<file path="config.mk">
export PLATFORM = ihp-sg13g2
export DESIGN_NAME = sync_fifo_param
export DESIGN_NICKNAME = d
export VERILOG_FILES = /design/src/rtl/fifo_pkg.sv /design/src/rtl/fifo_mem.sv /design/src/rtl/sync_fifo_param.sv
export SDC_FILE = /design/constraint.sdc
export NUM_CORES = 1
export LEC_CHECK = 0
export ABC_AREA = 0
export BUFFER_PORTS_ARGS = -buffer_cell sg13g2_buf_4
export CAP_MARGIN = 20
export CORE_AREA = 18 18 246 136
export CTS_CLUSTER_SIZE = 4
export DETAILED_ROUTE_END_ITERATION = 8
export DIE_AREA = 0 0 264 154
export GPL_TIMING_DRIVEN = 1
export MAX_ROUTING_LAYER = Metal4
export PLACE_DENSITY = 0.71
export SLEW_MARGIN = 0
export SYNTH_ARGS = -nofsm -noshare
export SYNTH_HDL_FRONTEND = slang
export SYNTH_SLANG_ARGS = --single-unit
</file>
<file path="constraint.sdc">
create_clock -name clk -period 1.3 [get_ports clk]
set_input_delay 0.065 -clock clk [delete_from_list [all_inputs] [get_ports clk]]
set_output_delay 0.065 -clock clk [all_outputs]
set_load 0.02 [all_outputs]
</file>
<file path="src/rtl/fifo_pkg.sv">
// Shared constants, pointer type and full/empty decode for the sync_fifo_param family.
package fifo_pkg;

   localparam int unsigned DEF_DSIZE = 8;
   localparam int unsigned DEF_ASIZE = 4;

   // Pointer for the default geometry: low ASIZE bits address, MSB is the wrap bit
   typedef logic [DEF_ASIZE:0] fifo_ptr_t;

   typedef struct packed {
      logic full;
      logic empty;
   } fifo_flags_t;

   // Pointers arrive zero-extended so any ASIZE up to 30 shares one decoder
   function automatic fifo_flags_t decode_flags(input logic [31:0] wptr,
                                                input logic [31:0] rptr,
                                                input int unsigned asize);
      logic [31:0] diff;
      fifo_flags_t f;
      diff    = (wptr ^ rptr) & ((32'd1 << (asize + 1)) - 32'd1);
      f.empty = (diff == '0);
      f.full  = (diff == (32'd1 << asize));
      return f;
   endfunction

endpackage

</file>
<file path="src/rtl/fifo_mem.sv">
// DEPTH x DSIZE dual-port RAM: synchronous write, registered read port
// (asynchronous read port when SYNC_FIFO_FWFT_EN is defined).
module fifo_mem
   import fifo_pkg::*;
#(
   parameter int unsigned DSIZE = DEF_DSIZE,
   parameter int unsigned ASIZE = DEF_ASIZE
) (
   input  logic             clk,
   input  logic             rst,
   input  logic             wen,
   input  logic [ASIZE-1:0] waddr,
   input  logic [DSIZE-1:0] wdata,
   input  logic             ren,
   input  logic [ASIZE-1:0] raddr,
   output logic [DSIZE-1:0] rdata
);

   localparam int unsigned DEPTH = 1 << ASIZE;

   logic [DSIZE-1:0] mem [DEPTH];

   always_ff @(posedge clk) begin
      if (wen) begin
         mem[waddr] <= wdata;
      end
   end

`ifdef SYNC_FIFO_FWFT_EN
   // Head word is presented directly; reset and read-enable have no role here
   logic unused_ctrl;
   assign unused_ctrl = rst ^ ren;
   assign rdata       = mem[raddr];
`else
   always_ff @(posedge clk) begin
      if (rst) begin
         rdata <= '0;
      end else if (ren) begin
         rdata <= mem[raddr];
      end
   end
`endif

endmodule

</file>
<file path="src/rtl/sync_fifo_param.sv">
// Single-clock parametrised FIFO with count, almost flags and sticky error flags.
// Define SYNC_FIFO_FWFT_EN for first-word-fall-through reads.
module sync_fifo_param
   import fifo_pkg::*;
#(
   parameter int unsigned DSIZE     = DEF_DSIZE,
   parameter int unsigned ASIZE     = DEF_ASIZE,
   parameter int unsigned AFULL_TH  = (1 << ASIZE) - 2,
   parameter int unsigned AEMPTY_TH = 2
) (
   input  logic             clk,
   input  logic             rst,
   input  logic             winc,
   input  logic [DSIZE-1:0] wdata,
   output logic             wfull,
   output logic             walmost_full,
   input  logic             rinc,
   output logic [DSIZE-1:0] rdata,
   output logic             rempty,
   output logic             ralmost_empty,
   output logic [ASIZE:0]   count,
   output logic             overflow,
   output logic             underflow
);

   localparam logic [31:0]  AFULL_W  = AFULL_TH;
   localparam logic [31:0]  AEMPTY_W = AEMPTY_TH;
   localparam logic [ASIZE:0] AFULL_C  = AFULL_W[ASIZE:0];
   localparam logic [ASIZE:0] AEMPTY_C = AEMPTY_W[ASIZE:0];

   logic [ASIZE:0] wptr;
   logic [ASIZE:0] rptr;
   fifo_flags_t    flags;
   logic           wr_ok;
   logic           rd_ok;

   // All status is decoded from the registered pointers only
   assign flags         = decode_flags(32'(wptr), 32'(rptr), ASIZE);
   assign wfull         = flags.full;
   assign rempty        = flags.empty;
   assign count         = wptr - rptr;
   assign walmost_full  = (count >= AFULL_C);
   assign ralmost_empty = (count <= AEMPTY_C);

   assign wr_ok = winc && !flags.full;
   assign rd_ok = rinc && !flags.empty;

   always_ff @(posedge clk) begin
      if (rst) begin
         wptr      <= '0;
         rptr      <= '0;
         overflow  <= 1'b0;
         underflow <= 1'b0;
      end else begin
         if (wr_ok) begin
            wptr <= wptr + 1'b1;
         end
         if (rd_ok) begin
            rptr <= rptr + 1'b1;
         end
         if (winc && flags.full) begin
            overflow <= 1'b1;
         end
         if (rinc && flags.empty) begin
            underflow <= 1'b1;
         end
      end
   end

   fifo_mem #(
      .DSIZE (DSIZE),
      .ASIZE (ASIZE)
   ) u_mem (
      .clk   (clk),
      .rst   (rst),
      .wen   (wr_ok && !rst),
      .waddr (wptr[ASIZE-1:0]),
      .wdata (wdata),
      .ren   (rd_ok),
      .raddr (rptr[ASIZE-1:0]),
      .rdata (rdata)
   );

endmodule

</file>
<file path="ihp-sg13g2_excerpts/config.mk">
# Some lines of ihp-sg13g2/config.mk
# A value set with ?= is a default, which the design's own settings replace.
export DONT_USE_CELLS += \
sg13g2_lgcp_1 \
sg13g2_sighold \
sg13g2_slgcp_1 \
sg13g2_dfrbp_2
export MIN_ROUTING_LAYER    ?= Metal2
export MAX_ROUTING_LAYER    ?= Metal5
</file>
<file path="ihp-sg13g2_excerpts/tech.lef">
# Some lines of ihp-sg13g2/lef/sg13g2_tech.lef
LAYER Metal1
  TYPE ROUTING ;
  DIRECTION HORIZONTAL ;
  PITCH 0.42 ;
  WIDTH 0.16 ;
END Metal1
LAYER Metal2
  TYPE ROUTING ;
  DIRECTION VERTICAL ;
  PITCH 0.48 ;
  WIDTH 0.20 ;
END Metal2
LAYER Metal3
  TYPE ROUTING ;
  DIRECTION HORIZONTAL ;
  PITCH 0.42 ;
  WIDTH 0.20 ;
END Metal3
LAYER Metal4
  TYPE ROUTING ;
  DIRECTION VERTICAL ;
  PITCH 0.48 ;
  WIDTH 0.20 ;
END Metal4
LAYER Metal5
  TYPE ROUTING ;
  DIRECTION HORIZONTAL ;
  PITCH 0.42 ;
  WIDTH 0.20 ;
END Metal5
# Some lines of ihp-sg13g2/lef/sg13g2_stdcell.lef
SITE CoreSite
  CLASS CORE ;
  SIZE 0.48 BY 3.78 ;
END CoreSite
</file>
<file path="ihp-sg13g2_excerpts/setRC.tcl">
# Some lines of ihp-sg13g2/setRC.tcl
# kohm/um and pF/um, for estimates until the routed wires are extracted.
set_layer_rc -layer Metal2 -resistance 2.53519E-03 -capacitance 1.69121E-04
set_layer_rc -layer Metal3 -resistance 1.54329E-03 -capacitance 1.82832E-04
set_layer_rc -layer Metal4 -resistance 6.31424E-04 -capacitance 1.66454E-04
set_layer_rc -layer Metal5 -resistance 6.84051E-04 -capacitance 8.57431E-05
set_wire_rc -signal -resistance 2.07259E-03 -capacitance 1.73072E-04
set_wire_rc -clock -resistance 2.48603E-03 -capacitance 1.44812E-04
</file>
<file path="ihp-sg13g2_excerpts/cells.lib">
/* Excerpt of the cell library that the flow read, with its values unchanged. Cells: for some kinds
   of gate, the type with the most instances after synthesis (run 1). It also covers part of the
   worst setup path after synthesis (run 1). Some of that path's arcs have their delay table, with
   only the index points near the path's slews and loads. Of an arc's conditions, only those that
   set its delay on the path are kept. The other tables are samples, cut to their first index
   points. Other cells, attributes and tables are omitted. */
/* ihp-sg13g2/lib/sg13g2_stdcell_typ_1p20V_25C.lib */
library (sg13g2_stdcell_typ_1p20V_25C) {
  delay_model : table_lookup;
  capacitive_load_unit (1,pf);
  leakage_power_unit : "1pW";
  time_unit : "1ns";
  voltage_unit : "1V";
  nom_temperature : 25;
  nom_voltage : 1.2;
  operating_conditions (sg13g2_stdcell_typ_1p20V_25C) {
    process : 1;
    temperature : 25;
    voltage : 1.2;
  }
  power_lut_template (POWER_7x7ds1) {
    variable_1 : input_transition_time;
    variable_2 : total_output_net_capacitance;
  }
  lu_table_template (TIMING_DELAY_7x7ds1) {
    variable_1 : input_net_transition;
    variable_2 : total_output_net_capacitance;
  }
  power_lut_template (passive_POWER_7x1ds1) {
    variable_1 : input_transition_time;
  }
  cell (sg13g2_buf_1) {
    area : 7.2576;
    cell_leakage_power : 110.317;
    pin (X) {
      direction : "output";
      function : "A";
      max_capacitance : 0.3;
    }
    pin (A) {
      direction : "input";
      capacitance : 0.00226339;
    }
  }
  cell (sg13g2_dfrbpq_1) {
    area : 48.9888;
    cell_leakage_power : 510.516;
    pin (Q) {
      direction : "output";
      function : "IQ";
      max_capacitance : 0.3;
      timing () {
        related_pin : "CLK";
        timing_sense : non_unate;
        timing_type : rising_edge;
        cell_rise (TIMING_DELAY_7x7ds1) {
          index_1 ("0.0186, 0.0966, 0.174");
          index_2 ("0.001, 0.0234, 0.039");
          values ( \
            "0.156312, 0.221556, 0.264872", \
            "0.193883, 0.259702, 0.303134", \
            "0.219552, 0.28525, 0.328671" \
          );
        }
      }
    }
    pin (CLK) {
      direction : "input";
      capacitance : 0.00276968;
      internal_power () {
        rise_power (passive_POWER_7x1ds1) {
          index_1 ("0.0186, 0.0966");
          values ( \
            "0.0110468, 0.0106605" \
          );
        }
      }
    }
    pin (D) {
      direction : "input";
      capacitance : 0.00141962;
    }
    pin (RESET_B) {
      direction : "input";
      capacitance : 0.00508666;
    }
    ff (IQ,IQN) {
      clear : "RESET_B'";
      clocked_on : "CLK";
      next_state : "D";
    }
  }
  cell (sg13g2_mux2_1) {
    area : 18.144;
    cell_leakage_power : 246.339;
    pin (X) {
      direction : "output";
      function : "(!S*A0)+(S*A1)";
      max_capacitance : 0.3;
      internal_power () {
        related_pin : "S";
        rise_power (POWER_7x7ds1) {
          index_1 ("0.0186, 0.0966");
          index_2 ("0.001, 0.0234");
          values ( \
            "0.00907677, 0.00945737", \
            "0.00898543, 0.00934673" \
          );
        }
      }
    }
    pin (A0) {
      direction : "input";
      capacitance : 0.00278055;
    }
    pin (A1) {
      direction : "input";
      capacitance : 0.00288461;
    }
    pin (S) {
      direction : "input";
      capacitance : 0.00505031;
    }
  }
  cell (sg13g2_nor2_1) {
    area : 7.2576;
    cell_leakage_power : 82.9235;
    pin (Y) {
      direction : "output";
      function : "!(A+B)";
      max_capacitance : 0.3;
    }
    pin (A) {
      direction : "input";
      capacitance : 0.00304068;
    }
    pin (B) {
      direction : "input";
      capacitance : 0.00291906;
    }
  }
  cell (sg13g2_nor2b_1) {
    area : 9.072;
    pin (Y) {
      direction : "output";
      function : "!(A+!B_N)";
      max_capacitance : 0.3;
      timing () {
        related_pin : "B_N";
        timing_sense : positive_unate;
        timing_type : combinational;
        cell_rise (TIMING_DELAY_7x7ds1) {
          index_1 ("0.0186, 0.0966, 0.174");
          index_2 ("0.001, 0.0234, 0.039");
          values ( \
            "0.0718906, 0.203199, 0.292994", \
            "0.105429, 0.236985, 0.327056", \
            "0.126989, 0.258726, 0.348764" \
          );
        }
      }
    }
    pin (A) {
      direction : "input";
      capacitance : 0.00292348;
    }
    pin (B_N) {
      direction : "input";
      capacitance : 0.00226593;
    }
  }
  cell (sg13g2_o21ai_1) {
    area : 9.072;
    pin (Y) {
      direction : "output";
      function : "!((A1+A2)*B1)";
      max_capacitance : 0.3;
      timing () {
        related_pin : "A2";
        timing_sense : negative_unate;
        timing_type : combinational;
        cell_fall (TIMING_DELAY_7x7ds1) {
          index_1 ("0.174, 0.3294");
          index_2 ("0.001, 0.0234, 0.039");
          values ( \
            "0.0752713, 0.197652, 0.26575", \
            "0.0903018, 0.244209, 0.320506" \
          );
        }
      }
    }
    pin (A1) {
      direction : "input";
      capacitance : 0.00337155;
    }
    pin (A2) {
      direction : "input";
      capacitance : 0.0033406;
    }
    pin (B1) {
      direction : "input";
      capacitance : 0.00320963;
    }
  }
  cell (sg13g2_xnor2_1) {
    area : 14.5152;
    pin (Y) {
      direction : "output";
      function : "!(A^B)";
      max_capacitance : 0.3;
      timing () {
        related_pin : "B";
        timing_sense : positive_unate;
        timing_type : combinational;
        when : "A";
        cell_fall (TIMING_DELAY_7x7ds1) {
          index_1 ("0.0186, 0.0966");
          index_2 ("0.0234, 0.039");
          values ( \
            "0.16319, 0.226812", \
            "0.197621, 0.261463" \
          );
        }
      }
    }
    pin (A) {
      direction : "input";
      capacitance : 0.00562179;
    }
    pin (B) {
      direction : "input";
      capacitance : 0.00508831;
    }
  }
}
</file>
== Use of the excerpt's cells after synthesis (run 1) ==
Instances and area
  dfrbpq_1: count 148, area of all instances 7250.3 um2
  mux2_1: count 128, area of all instances 2322.4 um2
  nor2_1: count 38, area of all instances 275.8 um2
  buf_1: count 32, area of all instances 232.2 um2
  xnor2_1: count 7, area of all instances 101.6 um2
  nor2b_1: count 6, area of all instances 54.4 um2
  o21ai_1: count 1, area of all instances 9.1 um2
  other types (21): count 135, area of all instances 2549.2 um2
  all cells: count 495, area of all instances 12795.1 um2

== Cell delays on the worst setup path before layout (run 1) ==
Ideal clock, no wire load.
Launch
  path type: register to output
  clock arrival at the launching flip-flop: 0.0000 ns
Arc by arc
  dfrbpq_1: pins CLK -> Q, edges rise -> rise, input slew 0.0000 ns, fanout 1, load 0.0039 pF, arc delay 0.1557 ns, arrival at the output 0.1557 ns
  buf_4: pins A -> X, edges rise -> rise, input slew 0.0281 ns, fanout 8, load 0.0475 pF, arc delay 0.1140 ns, arrival at the output 0.2697 ns
  nor2b_1: pins B_N -> Y, edges rise -> rise, input slew 0.0635 ns, fanout 4, load 0.0150 pF, arc delay 0.1735 ns, arrival at the output 0.4431 ns
  a21oi_1: pins A2 -> Y, edges rise -> fall, input slew 0.1439 ns, fanout 2, load 0.0085 pF, arc delay 0.1216 ns, arrival at the output 0.5647 ns
  a221oi_1: pins A2 -> Y, edges fall -> rise, input slew 0.0816 ns, fanout 2, load 0.0087 pF, arc delay 0.2125 ns, arrival at the output 0.7772 ns
  o21ai_1: pins A2 -> Y, edges rise -> fall, input slew 0.1780 ns, fanout 1, load 0.0051 pF, arc delay 0.0980 ns, arrival at the output 0.8752 ns
  xnor2_1: pins B -> Y, edges fall -> fall, input slew 0.0595 ns, fanout 3, load 0.0252 pF, arc delay 0.1887 ns, arrival at the output 1.0639 ns
  nor4_1: pins B -> Y, edges fall -> rise, input slew 0.1705 ns, fanout 1, load 0.0200 pF, arc delay 0.3829 ns, arrival at the output 1.4467 ns
At the end point
  arrival time: 1.4467 ns
  data required time: 1.2350 ns
  path slack: -0.2117 ns

==> results of run 1 <==
-- routing by layer --
| layer | vias up | routed length, um | GRT usage, % |
|---|---|---|---|
| Metal1 | 2374 | - | - |
| Metal2 | 2065 | 12700 | 19.0 |
| Metal3 | 51 | 10600 | 13.0 |
| Metal4 | 0 | 265 | 0 |
| Metal5 | - | 0 | - |
-- repair_timing --
action / 4_1_cts / 5_1_grt
resized for setup: 63 / 24
pin swaps: 21 / 14
setup endpoints to repair: 126 / 154
hold buffers: 7 / 0
hold endpoints to repair: 21 / 0
setup buffers: 20 / 11
-- cells by family after synthesis --
kind of cell / Yosys count / synth area share [%]
AOI/OAI and AO/OA: 9 / 0.681
xor gates and xnor gates: 21 / 2.38
buffers and inverters: 59 / 4.24
DFF: 148 / 56.7
muxes: 168 / 30.1
other: 1 / 0.0567
and+or+nand+nor: 89 / 5.91
-- sequential cells by signal (all words and copies together) (netlist names) --
name and flops:
overflow 1, wptr 5, u_mem.mem 128, u_mem.rdata 8, underflow 1, rptr 5
-- area by class of cell --
| cell class | instances | area [sq um] |
|---|---|---|
| flip-flops and latches | 148 | 7260 |
| fillers | 1107 | 8720 |
| tie cells | 148 | 1070 |
| multi-input cells | 287 | 5190 |
| repair buffers | 147 | 1960 |
| clock inverters | 12 | 65.3 |
| inverters | 5 | 32.7 |
| clock buffers | 49 | 1500 |
-- per-stage QoR --
| stage | util [%] | total power (uW) | hold WS [ns] |
|---|---|---|---|
| finish | 66.2 | 13900 | 0.0556 |
| global route | 66.2 | 14400 | 0.0502 |
| CTS | 65.5 | 13900 | 0.0418 |
| detailed placement | 57.3 | 8450 | 0.225 |
| global placement | 57.3 | 8420 | 0.225 |
| floorplan | - | 7960 | 0.185 |
-- critical path, stage by stage (launching register included) --
cell and delay (ns):
dfrbpq_1 0.18, buf_2 0.08, nor2b_2 0.13, a21oi_2 0.04, a221oi_1 0.19, buf_1 0.13, xor2_1 0.18, nand3_1 0.10
nand2b_1 0.06, buf_4 0.10
-- path summary, 6_finish.rpt --
check	slack (ns)	end	depth (start not counted)	from
worst max-delay path	-0.33	walmost_full	9	rptr[1]
worst min-delay path	0.06	u_mem.mem[3][2]	3	wdata[2]
worst max register to register	-0.11	u_mem.mem[1][5]	10	rptr[0]
worst min register to register	0.29	overflow	2	overflow
-- power by group through the flow --
stage	combinational [uW]	sequential (uW)	clock, uW
floorplan	1030	6930	0
global placement	1480	6950	0
detailed placement	1490	6950	0
CTS	1700	6910	5310
global route	1880	6950	5540
finish	1750	6920	5280
-- cells in the final DEF, fill, tap and decap left out, types with 19 or more instances in the layout --
cell type / n
dfrbpq_1: 145
mux2_1: 128
buf_16: 19
tiehi: 148
buf_8: 62
nor2_2: 20
buf_2: 21
buf_1: 59
buf_4: 28
mux4_1: 40
==> results.md, run 1 <==
- Setup tns final: -9.20 ns
- Ports: 31
- PnR worst setup slack: -0.326 ns
- Synth Cell Area: 12800 sq um
- Int Pwr: 11400 uW
- Mapped Cells: 495
- Initial core utilization: 49.6%
- CTS H-tree depth: 5
- Core ar.: 25800 sq um
- Layout Skew: 0.00844 ns
- Synth cell types: 28
- Detail-routed via count per cell: 5.64
- TritonCTS clock tree: built
- Detailed-route wire length per cell: 29.6 um
- Largest net degree at the start of global routing: 17
- Violated checks: max-fanout violations, negative setup slack
- Ant. Diodes: 0
- # rows: 30
- Final non-filler cell total: 796
- Max Cap Viol: 0
- Final Hold Viols: 0
- Cell with the most instances after synthesis: dfrbpq_1
- Unrepaired setup endpoints after global routing: yes
- Fmax: 615 MHz
- Fin area: 17100 sq um
- Clk network pwr share: 37.9%
- Finish-stage setup viols: 137
- Outcome: finished, violations left
- Slew @ Worst Pin: roughly 0.27 ns
- Ratio of cells with drive above 1 in the final layout: between 20% and 30%
- GR Overflow Total: 0
- Crit path DAT: 1.56 ns
- Total global-route track usage: 10.9%
- NumNets Final: 798
- TritonRoute pass-1 iters: 4
- Initial antenna violation count: 0
- Avg Synthesized Cell Area: ~26 sq um
- Vias in the first global route: 4960
- Commonest cells in the netlist: 148 x dfrbpq_1, 128 x mux2_1, 40 x mux4_1
- Fin crit period: ~1.6 ns
- Sequential Power Share: 49.6%
- CP Capture Type: primary output
- Dpl cells: 706
- Synth Warn #: 1
- Clock buffer depth: 3
- Via count: ~4.5k
- Startpoint Class: register
- Leading post-synthesis cells by cell area: dfrbpq_1 57%, mux2_1 18%, mux4_1 12%, nor2_1 2.2%, buf_1 1.8%
- Hold Crit Class: in2reg
- NetSw: approximately 2500 uW
- Crit path required time: 1.24 ns
- Routability cong.: 0.533
- Initial drt markers: 215
- Post-Route WL: 23500 um
- Slew Limit Fails: 0
- DIE AREA: 40700 sq um
- Area delta synth->final: 33.5%
- WS Path Type: reg2out
- Synth Flop Type: dfrbpq_1
- Cell Pwr Density: 817 nW/um^2
- Post-synth top area share: 56.7%
- Combinational share of power: 12.5%
- Switching Share: around 18%
- ANT nets after route: 0
- DP Area: 14800 sq um
- Clk root buf: buf_8
- TritonCTS Sinks: 148
- Clock transition at path regs: 0.03 ns
- Die X-Extent: 264 um
- Worst-Skew Late Latency: 0.37 ns
- #FFs+latches synth: 148
- VDD IR max: 6.43 mV
- Max-fanout violation count: 1
- Worst Path Max Fanout: 3
- # DRC: 0
- CTS buffer count: 49
- Leading area contributor after synthesis: dfrbpq_1
- Max-slew headroom: about 89%
- Period utilization: 125%
- Port buffer count: 30
- First-pass GRT wire length: 36200 um
- Tapcells inserted: 0
- Static leakage: 0.695 uW
- Die Y: 154 um
- DP Wirelength: 16100 um
- Post-synthesis sequential area ratio: between 50% and 60%
- Placement Setup Slack: -0.170 ns
Power figures use the tool's default switching activity.
==> inputs of run 2 (changes only) <==
CTS_BUF_LIST = sg13g2_buf_2 sg13g2_buf_4 sg13g2_buf_8   (was unset)
==> run 2 against run 1 <==
Net effect:
- the flow still finishes with violations (max-fanout violations, negative setup slack)
- flip-flop and latch count is the same
- global-route usage down 0.26 points
- die area did not move
- combinational power barely moved
- worst setup slack better by 0.052 ns
- power down 7.3%
- worst hold slack gained 0.069 ns
- final area decreased by 1.7%
- clock-buffer cell count unchanged
- clock skew is essentially flat
- critical path depth unchanged
- largest cell class unchanged
==> results.md, run 2 (synthesized netlist as in run 1, its figures left out) <==
- CP Capture Type: primary output
- Period utilization: 121%
- Detailed-route wire length per cell: 29.2 um
- Violated checks: max-fanout violations, negative setup slack
- Max-fanout violation count: 1
- Largest net degree at the start of global routing: 17
- Die X-Extent: 264 um
- Static leakage: 0.703 uW
- Port buffer count: 30
- Ant. Diodes: 0
- Most frequent cells in the layout: 148 x tiehi, 145 x dfrbpq_1, 128 x mux2_1
- Slew @ Worst Pin: 0.295 ns
- WS Path Type: reg2out
- Largest register FFs: 128
- Post-Route WL: 23100 um
- Most common cell after layout, fill and taps aside: tiehi
- Reg with most FFs: u_mem.mem
- TritonCTS clock tree: built
- Outcome: finished, violations left
- TritonCTS Sinks: 148
- Dpl cells: 706
- Fmax: 635 MHz
- VDD IR max: 5.73 mV
- Slew Limit Fails: 0
- Layout Skew: 0.00795 ns
- First-pass GRT wire length: approximately 35000 um
- Ratio of cells with drive above 1 in the final layout: 22.0%
- Fin area: 16800 sq um
- Routability cong.: 0.533
- Routed Metal3 length: between 10000 and 15000 um
- DP Wirelength: 16100 um
- Fin crit period: 1.57 ns
- Vias in the first global route: 4917
- Crit path required time: 1.24 ns
- Detail-routed via count per cell: 5.60
- Initial antenna violation count: 0
- Max-slew headroom: between 80% and 90%
- Cell Pwr Density: between 700 and 800 nW/um^2
- DR top layer: Metal4
- GR Overflow Total: 0
- Max Cap Viol: 0
- Clock buffer depth: 3
- Worst Path Max Fanout: 3
- Hold Crit Class: in2reg
- Startpoint Class: register
- Initial core utilization: 49.6%
- WL Metal4: 175 um
- Core ar.: 25800 sq um
- Area delta synth->final: 31.2%
- Die Y: about 150 um
- DP Area: about 15000 sq um
- Via count: 4443
- Clock transition at path regs: 0.03 ns
- Final Hold Viols: 0
- Unrepaired setup endpoints after global routing: yes
- TritonRoute pass-1 iters: 4
- Ports: 31
- CTS H-tree depth: 5
- Initial drt markers: 270
- DIE AREA: roughly 40000 sq um
- # rows: 30
- Total global-route track usage: 10.6%
- ANT nets after route: 0
- Final non-filler cell total: 794
- Tapcells inserted: 0
- WL Metal2: 12500 um
- Worst-Skew Late Latency: roughly 0.3 ns
- Register area: 7260 sq um
- Largest regs: u_mem.mem: 128 flops, u_mem.rdata: 8 flops
- NumNets Final: 796
- Crit path DAT: 1.51 ns
- Clk root buf: buf_8
- PnR worst setup slack: -0.274 ns
- # fillers: ~1.1k
- CTS buffer count: 49
- # DRC: 0
- Finish-stage setup viols: 147
- Multi-input logic area: a little over 5000 sq um
-- run 2: through the flow --
stage                     power, uW  setup TNS (ns)  util, %  hold slack [ns]  setup slack, ns
after floorplan                7960           -3.56        -            0.185          -0.0795
after global placement         8420           -2.46     57.3            0.225           -0.152
after global routing          13300          -25.21     65.1            0.116           -0.405
after detailed placement       8450           -4.82     57.3            0.225           -0.170
after CTS                     12900          -11.30     64.2            0.110           -0.244
final                         12900          -13.25     65.1            0.125           -0.274
-- run 2: final timing paths --
check                               start               to  slack, ns  cells after the start
worst max-delay path              rptr[1]     walmost_full      -0.27                      9
worst min-delay path             wdata[2]  u_mem.mem[3][2]       0.12                      3
worst max register to register    rptr[1]  u_mem.mem[9][5]      -0.15                      8
worst min register to register  underflow        underflow       0.29                      2
-- run 2: power by group --
| part | internal [uW] | total [uW] | switching (uW) |
|---|---|---|---|
| clock network | 2780 | 4240 | 1460 |
| logic | 1040 | 1770 | 730 |
| registers | 6760 | 6910 | 154 |
| total | 10600 | 12900 | 2340 |
-- run 2: layout make-up --
| cell class | count | area share (%) |
|---|---|---|
| clock buffers | 49 | 6.88 |
| clock inverters | 12 | 0.389 |
| inverters | 5 | 0.238 |
| multi-input cells | 287 | 30.8 |
| flip-flops and latches | 148 | 43.2 |
| tie cells | 148 | 6.40 |
| repair buffers | 145 | 12.0 |
-- run 2: critical path, cell delays in order, from the launching register on --
cell and delay, ns:
dfrbpq_1 0.18, buf_2 0.09, nor2b_2 0.13, a21oi_2 0.04, a221oi_1 0.19, buf_1 0.13, xor2_1 0.18, nand3_1 0.10
nand2b_1 0.06, buf_4 0.10
-- run 2: repair_timing --
item                                    in CTS  in global routing
setup buffers                               17                 12
hold buffers                                 7                  0
endpoints found under the setup margin     124                150
endpoints found under the hold margin       19                  0
pin swaps                                   20                 15
gates resized for setup                     63                 30
-- run 2: metal layers --
metal / vias to the layer above / GRT usage (%)
Metal5: - / -
Metal4: 0 / 0
Metal3: 42 / 12.8
Metal2: 2022 / 18.4
Metal1: 2379 / -
==> inputs of run 3 (changes only) <==
BUFFER_PORTS_ARGS = unset   (was -buffer_cell sg13g2_buf_4)
DONT_BUFFER_PORTS = 1   (was unset)
PLACE_DENSITY = 0.7   (was 0.71)
==> run 3 against run 2 <==
Net effect:
- the flow still finishes with violations (max-fanout violations, negative setup slack)
- global-route usage up 0.21 points
- register-to-register slack better by 0.05 ns
- worst setup slack better by 0.080 ns
- power down 1.5%
- routed wire length up 5.4%
- highest routed layer unchanged
==> results.md, run 3 (synthesized netlist as in run 1, its figures left out) <==
- Crit path from: rptr[1]
- # rows: 30
- Fmax: about 670 MHz
- # DRC: 0
- Max-slew headroom: 88.8%
- VDD IR max: 6.26 mV
- Layout Skew: 0.00613 ns
- Finish-stage setup viols: ~140
- Initial core utilization: between 40% and 50%
- Most common cell after layout, fill and taps aside: tiehi
- Ant. Diodes: 0
- Slew @ Worst Pin: 0.280 ns
- Routed Metal3 length: 12100 um
- Worst Path Max Fanout: 3
- Detail-routed via count per cell: 5.70
- Clock transition at path regs: 0.03 ns
- Crit path DAT: around 1.4 ns
- Worst-Skew Late Latency: 0.30 ns
- Reg with most FFs: u_mem.mem
- Outcome: finished, violations left
- WL Metal4: 320 um
- Violated checks: max-fanout violations, negative setup slack
- Max Cap Viol: 0
- Unrepaired setup endpoints after global routing: yes
- Largest net degree at the start of global routing: 21
- Clock buffer depth: 3
- DIE AREA: 40700 sq um
- Hold_sp: rinc
- Most frequent cells in the layout: 148 x tiehi, 146 x dfrbpq_1, 128 x mux2_1
- NumNets Final: between 700 and 800
- Post-Route WL: 24400 um
- Ratio of cells with drive above 1 in the final layout: around 16%
- Core ar.: 25800 sq um
- CP Capture Type: primary output
- Total global-route track usage: 10.8%
- Startpoint Class: register
- WL Metal2: 12000 um
- Static leakage: 0.724 uW
- Largest register FFs: ~130
- GR Overflow Total: 0
- Fin crit period: 1.49 ns
- Hold Slack: 0.0694 ns
- WS Path Type: reg2out
- Area delta synth->final: 27.6%
- Routability cong.: 0.533
- Die Y: 154 um
- Final Hold Viols: 0
- Crit path required time: approximately 1.2 ns
- Detailed-route wire length per cell: between 30 and 40 um
- ANT nets after route: 0
- CTS buffer count: 49
- Via count: 4460
- TritonRoute pass-1 iters: 4
- TritonCTS clock tree: built
- Initial antenna violation count: 0
- Cell Pwr Density: 780 nW/um^2
- TritonCTS Sinks: roughly 150
- Clk root buf: buf_8
- # fillers: 1142
- Period utilization: 115%
- PnR worst setup slack: -0.194 ns
- CTS H-tree depth: 5
- Die X-Extent: 264 um
- R2R Path Start: wptr[0]
- Largest regs: u_mem.mem: 128 flops, u_mem.rdata: 8 flops
- Initial drt markers: 228
- Tapcells inserted: 0
- Ports: 31
- Max-fanout violation count: 1
- Setup tns final: -7.15 ns
- DP Wirelength: 15900 um
- First-pass GRT wire length: 35400 um
- Vias in the first global route: 4714
- Hold Crit Class: in2reg
- Port buffer count: 0
- Slew Limit Fails: 0
-- run 3: cell count changes in the layout (fill, tap and decap cells not counted), moves of 4 or more --
cell,change
buf_4,-18
buf_1,+12
nor2_1,+8
nor2_2,-8
nor3_1,+7
nor3_2,-7
buf_8,-6
dlygate4sd3_1,+4
-- run 3: metal layers --
| metal | vias up | track usage (%) | share of wire [%] |
|---|---|---|---|
| Metal1 | 2348 | - | - |
| Metal2 | 2062 | 17.2 | 49 |
| Metal3 | 50 | 14.3 | 50 |
| Metal4 | 0 | 0 | 1.3 |
| Metal5 | - | - | 0 |
-- run 3: cell type report --
cell class	count	area, sq um	area share [%]
flip-flops and latches	148	7250	44.4
clock buffers	49	1160	7.08
clock inverters	12	65.3	0.400
inverters	5	32.7	0.200
repair buffers	133	1660	10.2
multi-input cells	287	5090	31.2
tie cells	148	1070	6.58
-- run 3: critical path, cell delays in order, from the launching register on --
cell	delay [ns]
dfrbpq_2	0.19
buf_8	0.07
nor2b_2	0.12
a21oi_2	0.04
a221oi_1	0.19
buf_1	0.12
xor2_1	0.11
nor4_2	0.15
buf_2	0.13
-- run 3: path summary, 6_finish.rpt --
check / slack, ns / cells after the start / to
max: -0.19 / 8 / ralmost_empty
max reg2reg: -0.10 / 10 / u_mem.mem[7][0]
min reg2reg: 0.31 / 1 / u_mem.mem[0][6]
min: 0.07 / 4 / u_mem.rdata[4]
-- run 3: what timing repair did --
item                                    in CTS  in global routing
setup buffers                               20                  8
hold buffers                                11                  0
pin swaps                                    8                  7
endpoints found under the hold margin      148                  0
endpoints found under the setup margin      82                149
gates resized for setup                     26                 20
-- run 3: stage by stage --
step           instances  setup slack, ns  cell area, sq um  power [uW]  util [%]
2_1_floorplan        642          -0.0795             14000        7960         -
3_3_place_gp         663          -0.0943             14300        8240      55.4
3_5_place_dp         663           -0.100             14300        8260      55.4
4_1_cts              754           -0.208             16000       12600      62.1
5_1_grt              782           -0.313             16300       13100      63.3
6_report             782           -0.194             16300       12700      63.3
-- run 3: power breakdown --
part	total (uW)	switching, uW	internal (uW)
logic	1500	620	875
registers	6950	200	6750
clock network	4280	1500	2780
